[config.mk]
export PLATFORM = ihp-sg13g2
export DESIGN_NAME = receptor_display
export DESIGN_NICKNAME = d
export VERILOG_FILES = /design/src/rtl/receptor_display.sv
export SDC_FILE = /design/constraint.sdc
export NUM_CORES = 1
export LEC_CHECK = 0
export BUFFER_PORTS_ARGS = -buffer_cell sg13g2_buf_4
export CORE_MARGIN = 17
export CORE_UTILIZATION = 50
export DETAILED_ROUTE_END_ITERATION = 8
export HOLD_SLACK_MARGIN = 0.06
export MAX_ROUTING_LAYER = Metal4
export PLACE_DENSITY = 0.73
export SLEW_MARGIN = 15
export SYNTH_ARGS = -nofsm -noshare
export SYNTH_HDL_FRONTEND = slang
export SYNTH_SLANG_ARGS = --single-unit
[constraint.sdc]
create_clock -name clk -period 1.39 [get_ports clk]
set_clock_uncertainty 0.15 [all_clocks]
set_input_delay 0.3475 -clock clk [delete_from_list [all_inputs] [get_ports clk]]
set_output_delay 0.3475 -clock clk [all_outputs]
set_load 0.03 [all_outputs]
[src/rtl/receptor_display.sv]
`default_nettype none
// ============================================================================
// Module   : receptor_display
// Purpose  : Serial display-controller receiver feeding a page/column framebuffer.
//            Optional command monitor ports: define RECEPTOR_DISPLAY_CMD_MON_EN.
// Revision : 1.0
// ============================================================================
module receptor_display #(
  parameter int LARGURA = 84,
  parameter int PAGINAS = 6
) (
  input  logic       clk,
  input  logic       rst_n,
  input  logic       io_sclk,
  input  logic       io_sdin,
  input  logic       io_cs,
  input  logic       io_dc,
  input  logic       io_reset,
  output logic       fb_we,
  output logic [9:0] fb_addr,
  output logic [7:0] fb_data,
  output logic       frame_done,
  output logic       err_cmd
`ifdef RECEPTOR_DISPLAY_CMD_MON_EN
  ,
  output logic       cmd_valid,
  output logic [7:0] cmd_byte
`endif
);

  localparam int XW = (LARGURA > 1) ? $clog2(LARGURA) : 1;
  localparam int YW = (PAGINAS > 1) ? $clog2(PAGINAS) : 1;
  localparam logic [9:0] c_last_addr = 10'(LARGURA * PAGINAS - 1);

  typedef enum logic [1:0] {
    S_IDLE   = 2'd0,
    S_SHIFT  = 2'd1,
    S_DECODE = 2'd2
  } state_t;

  logic [1:0]    r_sclk_sync, r_sdin_sync, r_cs_sync, r_dc_sync, r_iorst_sync;
  logic          r_sclk_prev;
  state_t        r_state;
  logic [2:0]    r_bits;
  logic [7:0]    r_shift;
  logic          r_dc_lat;
  logic [XW-1:0] r_x;
  logic [YW-1:0] r_y;
  logic          w_rise;
  logic [9:0]    w_addr;

  // Synchronizers reset to the inactive level of each line
  always_ff @(posedge clk or negedge rst_n) begin
    if (!rst_n) begin
      r_sclk_sync  <= 2'b00;
      r_sdin_sync  <= 2'b00;
      r_cs_sync    <= 2'b11;
      r_dc_sync    <= 2'b00;
      r_iorst_sync <= 2'b11;
      r_sclk_prev  <= 1'b0;
    end else begin
      r_sclk_sync  <= {r_sclk_sync[0], io_sclk};
      r_sdin_sync  <= {r_sdin_sync[0], io_sdin};
      r_cs_sync    <= {r_cs_sync[0], io_cs};
      r_dc_sync    <= {r_dc_sync[0], io_dc};
      r_iorst_sync <= {r_iorst_sync[0], io_reset};
      r_sclk_prev  <= r_sclk_sync[1];
    end
  end

  assign w_rise = r_sclk_sync[1] & ~r_sclk_prev;
  assign w_addr = 10'(r_y) * 10'(LARGURA) + 10'(r_x);

  always_ff @(posedge clk or negedge rst_n) begin
    if (!rst_n) begin
      r_state    <= S_IDLE;
      r_bits     <= 3'd0;
      r_shift    <= 8'd0;
      r_dc_lat   <= 1'b0;
      r_x        <= '0;
      r_y        <= '0;
      fb_we      <= 1'b0;
      fb_addr    <= 10'd0;
      fb_data    <= 8'd0;
      frame_done <= 1'b0;
      err_cmd    <= 1'b0;
`ifdef RECEPTOR_DISPLAY_CMD_MON_EN
      cmd_valid  <= 1'b0;
      cmd_byte   <= 8'd0;
`endif
    end else begin
      fb_we      <= 1'b0;
      frame_done <= 1'b0;
`ifdef RECEPTOR_DISPLAY_CMD_MON_EN
      cmd_valid  <= 1'b0;
`endif
      // Display reset wins over everything, including a byte completing now
      if (!r_iorst_sync[1]) begin
        r_state <= S_IDLE;
        r_bits  <= 3'd0;
        r_shift <= 8'd0;
        r_x     <= '0;
        r_y     <= '0;
      end else begin
        case (r_state)
          S_IDLE, S_SHIFT: begin
            if (r_cs_sync[1]) begin
              r_state <= S_IDLE;
              r_bits  <= 3'd0;
            end else begin
              r_state <= S_SHIFT;
              if (w_rise) begin
                r_shift <= {r_shift[6:0], r_sdin_sync[1]};
                r_bits  <= r_bits + 3'd1;
                if (r_bits == 3'd7) begin
                  r_state  <= S_DECODE;
                  r_dc_lat <= r_dc_sync[1];
                end
              end
            end
          end
          S_DECODE: begin
            if (r_dc_lat) begin
              fb_we      <= 1'b1;
              fb_addr    <= w_addr;
              fb_data    <= r_shift;
              frame_done <= (w_addr == c_last_addr);
              if (r_x == XW'(LARGURA - 1)) begin
                r_x <= '0;
                r_y <= (r_y == YW'(PAGINAS - 1)) ? '0 : r_y + YW'(1);
              end else begin
                r_x <= r_x + XW'(1);
              end
            end else begin
`ifdef RECEPTOR_DISPLAY_CMD_MON_EN
              cmd_valid <= 1'b1;
              cmd_byte  <= r_shift;
`endif
              if (r_shift[7]) begin
                if ({1'b0, r_shift[6:0]} < 8'(LARGURA)) r_x <= XW'(r_shift[6:0]);
                else                                    err_cmd <= 1'b1;
              end else if (r_shift[7:3] == 5'b01000) begin
                if ({5'b0, r_shift[2:0]} < 8'(PAGINAS)) r_y <= YW'(r_shift[2:0]);
                else                                    err_cmd <= 1'b1;
              end
            end
            r_state <= r_cs_sync[1] ? S_IDLE : S_SHIFT;
          end
          default: r_state <= S_IDLE;
        endcase
      end
    end
  end

endmodule
`default_nettype wire

==> impl_summary.txt, run 1 <==
----------------------------------------------------
[Logic synthesis]
  Cell type with the largest total area after synthesis ... sg13g2_dfrbpq_1
  Count of unique library cells instantiated by Yosys ... 31
  Mapped Nets ... roughly 340
  Portion of synthesized cell area occupied by the leading cell type ... around half
  Average instance area after synthesis ... roughly 16 µm²
  Area contributors post-synth ... sg13g2_dfrbpq_1, sg13g2_o21ai_1, sg13g2_nand2_1, sg13g2_a21oi_1, sg13g2_mux2_1
  Yosys reg bits ... 56
  Synth Flop Type ... sg13g2_dfrbpq_1
  Gate count after technology mapping ... about 340
  Sequential-to-total area share from yosys stat ... 50.5%
  Top cells by instance count after synthesis ... sg13g2_dfrbpq_1, sg13g2_nand2_1, sg13g2_o21ai_1
  Library cell with the highest instance count after synthesis ... sg13g2_dfrbpq_1
  Warning count from the yosys run ... 1
  Cell area after synthesis ... ~5400 µm²

[Placed design]
  Global placer's final weighted congestion ... approximately 0.59
  Worst slack at placement ... -0.0505 ns
  Detailed placement HPWL ... roughly 7300 µm
  Number of buffers inserted by port buffering ... 27

[Worst setup path]
  Critical path arrival ... 1.39 ns
  Critical path startpoint category ... register
  Crit-path max FO ... 3
  Data required time at the worst endpoint ... ~1.3 ns
  Worst setup path endpoint ... frame_done$_DFF_PN0_
  Minimum setup slack among reg-to-reg paths ... -0.05 ns
  Worst reg2reg path endpoint ... frame_done$_DFF_PN0_
  Worst setup path class ... reg2reg
  Beginning of the worst register-to-register path ... r_x[2]$_DFFE_PN0P_
  Worst reg2reg path depth ... 7
  Critical Path Start ... r_x[2]$_DFFE_PN0P_
  Worst setup EP type ... register

[Timing]
  Final count of pins violating max slew ... 0
  Final-report hold violation count ... 0
  Max Fclk ... 696 MHz
  Headroom to the max-slew limit ... roughly nine tenths
  Crit share post-route ... 103%
  Number of max-fanout violations in the final report ... 0
  Final setup viols ... 3
  Final setup slack of the worst path ... -0.0472 ns
  Transition time at the pin with the least slew margin ... 0.228 ns
  Unrepaired setup endpoints after global routing ... true
  Crit path time final ... roughly 1.4 ns

[Route]
  Length of routed Metal4 wiring ... 733 µm
  Routed wire length per instance ... 21.9 µm
  Number of antenna-violating nets in the routed design ... 0
  Final wirelength ... between 9000 and 10000 µm
  Initial DRT Pass Iterations ... 5
  Metal3 wirelength from detailed routing ... approximately 3600 µm
  Routed vias ... about 2700
  Remaining DRCs ... 0
  Detailed-routing wirelength on Metal2 ... between 5000 and 6000 µm
  Highest signal layer in the routed design ... Metal4
  Initial DRC Count ... 234
  Vias per std cell ... a little over 6

[Floorplanning]
  Area of the die ... roughly 19000 µm²
  Initial core utilization ... just over 50%
  Number of tap cells inserted ... 0
  Site Rows ... 27
  DIE WIDTH ... 138 µm
  Die Y-Extent ... approximately 140 µm
  Floorplan core area ... ~11000 µm²
  Total I/O pin count ... 28

[Clock tree]
  Maximum count of clock buffers along a single path ... 2
  Number of levels the H-tree was split into ... 3
  Clock transition at path regs ... around 0.05 ns
  TritonCTS clock tree ... done
  Root Buffer ... sg13g2_buf_4
  Clock Latency Late Sink ... 0.23 ns
  Number of sinks handled by clock tree synthesis ... 56
  Number of buffers created by CTS ... 9

[Global routing]
  Number of global-route vias before repair ... 2644
  Combined global-route utilization of all metal layers ... 10.1%
  Maximum number of pins on one net before global-route repair ... 9
  Remaining global-route overflow ... 0
  Initial antenna violation count ... 0
  Global-route wire length before repair ... around 16000 µm

[Cells and area]
  Core Util, Final ... just over 60%
  Share of layout cells above drive strength 1 ... between 10% and 20%
  Number of diodes ... 0
  Area Growth Syn to Fin ... 21.4%
  Final Net Count ... approximately 450

[Job]
  MaxCap Viol Count ... 0

[Power and ir drop]
  Power, Total ... 2.85 mW
  P per Cell Area ... 433 nW/µm²
  Peak supply drop ... just under 8 mV
  Leakage ... between 200 and 300 nW

[Worst hold path]
  HP Class ... reg2reg

[Outcome]
  Status ... finished with violations
  Violations in the final reports ... setup timing

----------------------------------------------------
==> where the power goes <==
group          switching, mW  internal (mW)  total, mW
clock network          0.317          0.239      0.556
registers            0.00809           2.18       2.19
logic                 0.0566         0.0491      0.106
total                  0.382           2.47       2.85
==> placed cells by master, fill, tap and decap left out, drive strengths merged <==
cell type	count
buf	118
dfrbpq	56
nand2	45
o21ai	44
a21oi	32
nor2	19
inv	18
nand3	13
nor2b	12
a21o	10
dlygate4sd3	10
mux2	9
and2	8
nor3	8
a22oi	7
nand3b	6
xnor2	6
nand2b	5
a221oi	5
nor4	3
or3	3
xor2	2
nand4	2
or2	2
and3	1
==> state kept, by name (all words and copies together), names as in the netlist <==
name	count
r_shift	8
r_state	2
r_cs_sync	2
err_cmd	1
r_x	7
fb_addr	10
fb_we	1
r_bits	3
r_sclk_prev	1
fb_data	8
r_sdin_sync	2
r_dc_lat	1
r_iorst_sync	2
r_dc_sync	2
r_y	3
frame_done	1
r_sclk_sync	2
==> final cells by class <==
class | instances | area [µm²]
flip-flops and latches | 56 | 2750
inverters | 18 | 99.8
repair buffers | 119 | 1240
multi-input cells | 242 | 2370
fillers | 538 | 3990
clock buffers | 9 | 131
==> per-layer routing <==
layer | vias to the layer above | GRT usage (%)
Metal5 | - | -
Metal4 | 0 | 0.342
Metal3 | 134 | 9.49
Metal2 | 1186 | 20.7
Metal1 | 1420 | -
==> stage by stage <==
stage	TNS (ns)	cells	instance area [µm²]	hold WS, ns
after floorplan	0	337	5430	0.0336
after CTS	-0.0629	438	6510	0.0682
after detailed placement	-0.137	417	6190	0.0358
final	-0.111	444	6600	0.0725
after global placement	-0.0269	416	6180	0.0342
after global routing	-0.711	444	6600	0.0873
==> cells by family after synthesis <==
kind of cell / Yosys count / share of synthesized area (%)
flops: 56 / 50.5
mux: 9 / 3.01
xor+xnor: 8 / 2.14
buf+inv: 39 / 6.21
simple gates: 127 / 20.4
compound gates: 98 / 17.8
==> worst min path at each step <==
stage                                           to  cells past startpoint  slack (ns)                startpoint
after global routing         r_sclk_prev$_DFF_PN0_                      0        0.09  r_sclk_sync[1]$_DFF_PN0_
after floorplan             r_cs_sync[1]$_DFF_PN1_                      0        0.03    r_cs_sync[0]$_DFF_PN1_
after global placement    r_sclk_sync[1]$_DFF_PN0_                      0        0.03  r_sclk_sync[0]$_DFF_PN0_
after detailed placement  r_sclk_sync[1]$_DFF_PN0_                      0        0.04  r_sclk_sync[0]$_DFF_PN0_
after CTS                   r_cs_sync[0]$_DFF_PN1_                      2        0.07                     io_cs
final                        r_sclk_prev$_DFF_PN0_                      0        0.07  r_sclk_sync[1]$_DFF_PN0_
==> worst max-delay path, stage by stage, from the launching register on <==
cell and delay (ns):
sg13g2_dfrbpq_2 0.20, sg13g2_nand3_1 0.09, sg13g2_a221oi_1 0.24, sg13g2_buf_1 0.13
sg13g2_nor3_1 0.04, sg13g2_a221oi_1 0.15, sg13g2_mux2_1 0.22, sg13g2_nor3_2 0.09
==> timing repair <==
action,in CTS,in global routing
pin swaps,9,10
endpoints found under the hold margin,8,2
hold buffers,8,2
gates resized for setup,10,4
setup endpoints to repair,4,13
cloned,0,0
setup buffers,4,4
Note: power is estimated with default switching activity, not from simulation.
==> run 2, diff against run 1 <==
- CORE_UTILIZATION: 50 -> 45
- PLACE_DENSITY: 0.73 -> 0.67
==> run 2 against run 1 <==
Net effect:
- the run still ends with setup timing unresolved
- final cell count increased by 1.6%
- first-iteration DRC count decreased by 25%
- via count down 0.73%
- utilization decreased by 4.8 points
- final area is 0.96% higher
- global-route usage shrank 0.35 points
- power rose by 0.45%
- worst setup slack worse by 0.014 ns
- largest power group unchanged
==> impl_summary.txt, run 2 (synthesized netlist as in run 1, its figures left out) <==
----------------------------------------------------
[Outcome]
  Status ... finished with violations
  Violations in the final reports ... setup timing

[Cells and area]
  Number of diodes ... 0 (unchanged)
  Final Net Count ... 460 (+1.5%)
  Summed area of non-filler cells in the final layout ... 6660 µm² (+0.96%)
  Top reg by flops ... fb_addr
  Area Growth Syn to Fin ... 22.6%
  Core Util, Final ... 57.5% (-4.8 points)
  Top flop regs ... fb_addr: 10 flops, fb_data: 8 flops, r_shift: 8 flops
  Most frequent standard cell in the layout excluding fill and tap cells ... sg13g2_buf_1
  Leading cell types in the layout, fill and taps excluded ... sg13g2_buf_1, sg13g2_dfrbpq_1, sg13g2_o21ai_1
  Max reg flops ... 10 (unchanged)
  Share of layout cells above drive strength 1 ... 17.3% (+2.0 points)

[Worst setup path]
  Data required time at the worst endpoint ... 1.34 ns (about the same)
  Worst setup path class ... reg2reg
  Crit-path max FO ... 4 (+1)
  Worst setup EP type ... register
  Critical path startpoint category ... register
  Critical path arrival ... 1.40 ns (about the same)

[Floorplanning]
  Initial core utilization ... 46.9% (-4.4 points)
  Total I/O pin count ... 28 (unchanged)
  Area of the die ... 20700 µm² (+8.3%)
  Number of tap cells inserted ... 0 (unchanged)
  Die Y-Extent ... 144 µm (+4.1%)
  Floorplan core area ... 11600 µm² (+9.5%)
  Site Rows ... 28 (+3.7%)
  DIE WIDTH ... 144 µm (+4.1%)

[Placed design]
  Number of buffers inserted by port buffering ... 27 (unchanged)
  Dpl cell area ... 6230 µm² (+0.73%)
  Worst slack at placement ... -0.146 ns (-0.0950 ns)
  Detailed placement HPWL ... 7670 µm (+4.5%)
  Global placer's final weighted congestion ... 0.565 (-3.8%)

[Power and ir drop]
  Fraction of power consumed by the clock network ... 20.0% (+0.5 points)
  Switching power ... 0.397 mW (+4.0%)
  Cell internal pwr ... 2.47 mW (about the same)
  Peak supply drop ... 7.39 mV (-4.0%)
  Switching share of total power ... 13.8% (+0.47 points)
  Sequential cell fraction of total power ... 76.4% (-0.4 points)
  P per Cell Area ... 430 nW/µm² (-0.51%)
  Combinational cell fraction of total power ... 3.6% (about the same)
  Power, Total ... 2.87 mW (+0.45%)
  Leakage ... 343 nW (+19%)

[Clock tree]
  Number of buffers created by CTS ... 9 (unchanged)
  TritonCTS clock tree ... done
  Clock Latency Late Sink ... 0.23 ns (about the same)
  Root Buffer ... sg13g2_buf_4
  Number of sinks handled by clock tree synthesis ... 56 (unchanged)
  Maximum count of clock buffers along a single path ... 2 (unchanged)
  Number of levels the H-tree was split into ... 3 (unchanged)
  Clock transition at path regs ... 0.05 ns (about the same)

[Route]
  Routed wire length per instance ... 22.4 µm (+2.2%)
  Initial DRC Count ... 176 (-25%)
  Number of antenna-violating nets in the routed design ... 0 (unchanged)
  Routed vias ... 2720 (-0.73%)
  Initial DRT Pass Iterations ... 4 (-1)
  Remaining DRCs ... 0 (unchanged)
  Vias per std cell ... 6.03 (-2.3%)
  Final wirelength ... 10100 µm (+3.8%)

[Timing]
  Max Fclk ... 689 MHz (-0.98%)
  Final count of pins violating max slew ... 0 (unchanged)
  Number of max-fanout violations in the final report ... 0 (unchanged)
  Final setup slack of the worst path ... -0.0614 ns (-0.0142 ns)
  Headroom to the max-slew limit ... 90.4% (-0.52 points)
  Crit path time final ... 1.45 ns (+0.0142 ns)
  Final setup viols ... 3 (unchanged)
  Crit share post-route ... 104% (+1.0 points)
  Final hold slack ... 0.0778 ns (+0.00524 ns)
  Transition time at the pin with the least slew margin ... 0.241 ns (+0.0131 ns)
  Final-report hold violation count ... 0 (unchanged)
  Unrepaired setup endpoints after global routing ... true

[Global routing]
  Number of global-route vias before repair ... 2695 (+1.9%)
  Combined global-route utilization of all metal layers ... 9.74% (-0.35 points)
  Initial antenna violation count ... 0 (unchanged)
  Global-route wire length before repair ... 16700 µm (+3.4%)
  Remaining global-route overflow ... 0 (unchanged)
  Maximum number of pins on one net before global-route repair ... 9 (unchanged)

[Job]
  MaxCap Viol Count ... 0 (unchanged)

[Worst hold path]
  HP Class ... reg2reg

----------------------------------------------------
-- run 2: repair_timing --
item,in CTS,in global routing
pin swaps,14,17
resized for setup,14,14
setup buffers,3,3
endpoints found under the setup margin,7,15
cloned,0,0
hold buffers,8,2
endpoints found under the hold margin,8,2
-- run 2: area by class of cell --
class / instances / area [µm²]
clock buffer: 9 / 131
fill: 633 / 4920
multi-input combinational: 242 / 2390
timing repair buffer: 126 / 1280
inverter: 18 / 102
sequential: 56 / 2750
-- run 2: layer usage --
| layer | GRT usage, % | wire length, µm | vias to the layer above |
|---|---|---|---|
| Metal1 | - | - | 1435 |
| Metal3 | 9.59 | 3890 | 77 |
| Metal2 | 19.7 | 5820 | 1208 |
| Metal5 | - | 0 | - |
| Metal4 | 0 | 391 | 0 |
-- run 2: worst paths after layout --
kind | start | to | slack, ns | cells after the start
worst max register to register | r_y[0]$_DFFE_PN0P_ | frame_done$_DFF_PN0_ | -0.06 | 8
worst max-delay path | r_y[0]$_DFFE_PN0P_ | frame_done$_DFF_PN0_ | -0.06 | 8
max in group asynchronous | rst_n | r_x[6]$_DFFE_PN0P_ | 0.61 | 2
worst min register to register | r_sclk_sync[1]$_DFF_PN0_ | r_sclk_prev$_DFF_PN0_ | 0.08 | 0
worst min-delay path | r_sclk_sync[1]$_DFF_PN0_ | r_sclk_prev$_DFF_PN0_ | 0.08 | 0
min in group asynchronous | rst_n | fb_addr[3]$_DFFE_PN0P_ | 0.18 | 1
-- run 2: critical path: stages (launching register included) --
cell and delay, ns:
sg13g2_dfrbpq_2 0.22, sg13g2_nand3_1 0.11, sg13g2_a221oi_1 0.21, sg13g2_buf_2 0.14
sg13g2_nor3_2 0.03, sg13g2_a221oi_1 0.08, sg13g2_buf_2 0.12, sg13g2_mux2_1 0.17
sg13g2_nor3_2 0.09
-- run 2: metrics by stage --
| step | std cells | TNS (ns) |
|---|---|---|
| after floorplan | 337 | 0 |
| after global placement | 425 | -0.156 |
| after detailed placement | 426 | -0.439 |
| after CTS | 446 | -0.0731 |
| after global routing | 451 | -0.861 |
| final | 451 | -0.154 |
-- run 2: power groups by stage --
stage / Clock [mW] / Sequential, mW / Combinational [mW]
2_1_floorplan: 0 / 2.22 / 0.0348
3_3_place_gp: 0 / 2.22 / 0.0836
3_5_place_dp: 0 / 2.22 / 0.0851
4_1_cts: 0.589 / 2.19 / 0.0996
5_1_grt: 0.641 / 2.19 / 0.114
6_report: 0.572 / 2.19 / 0.104
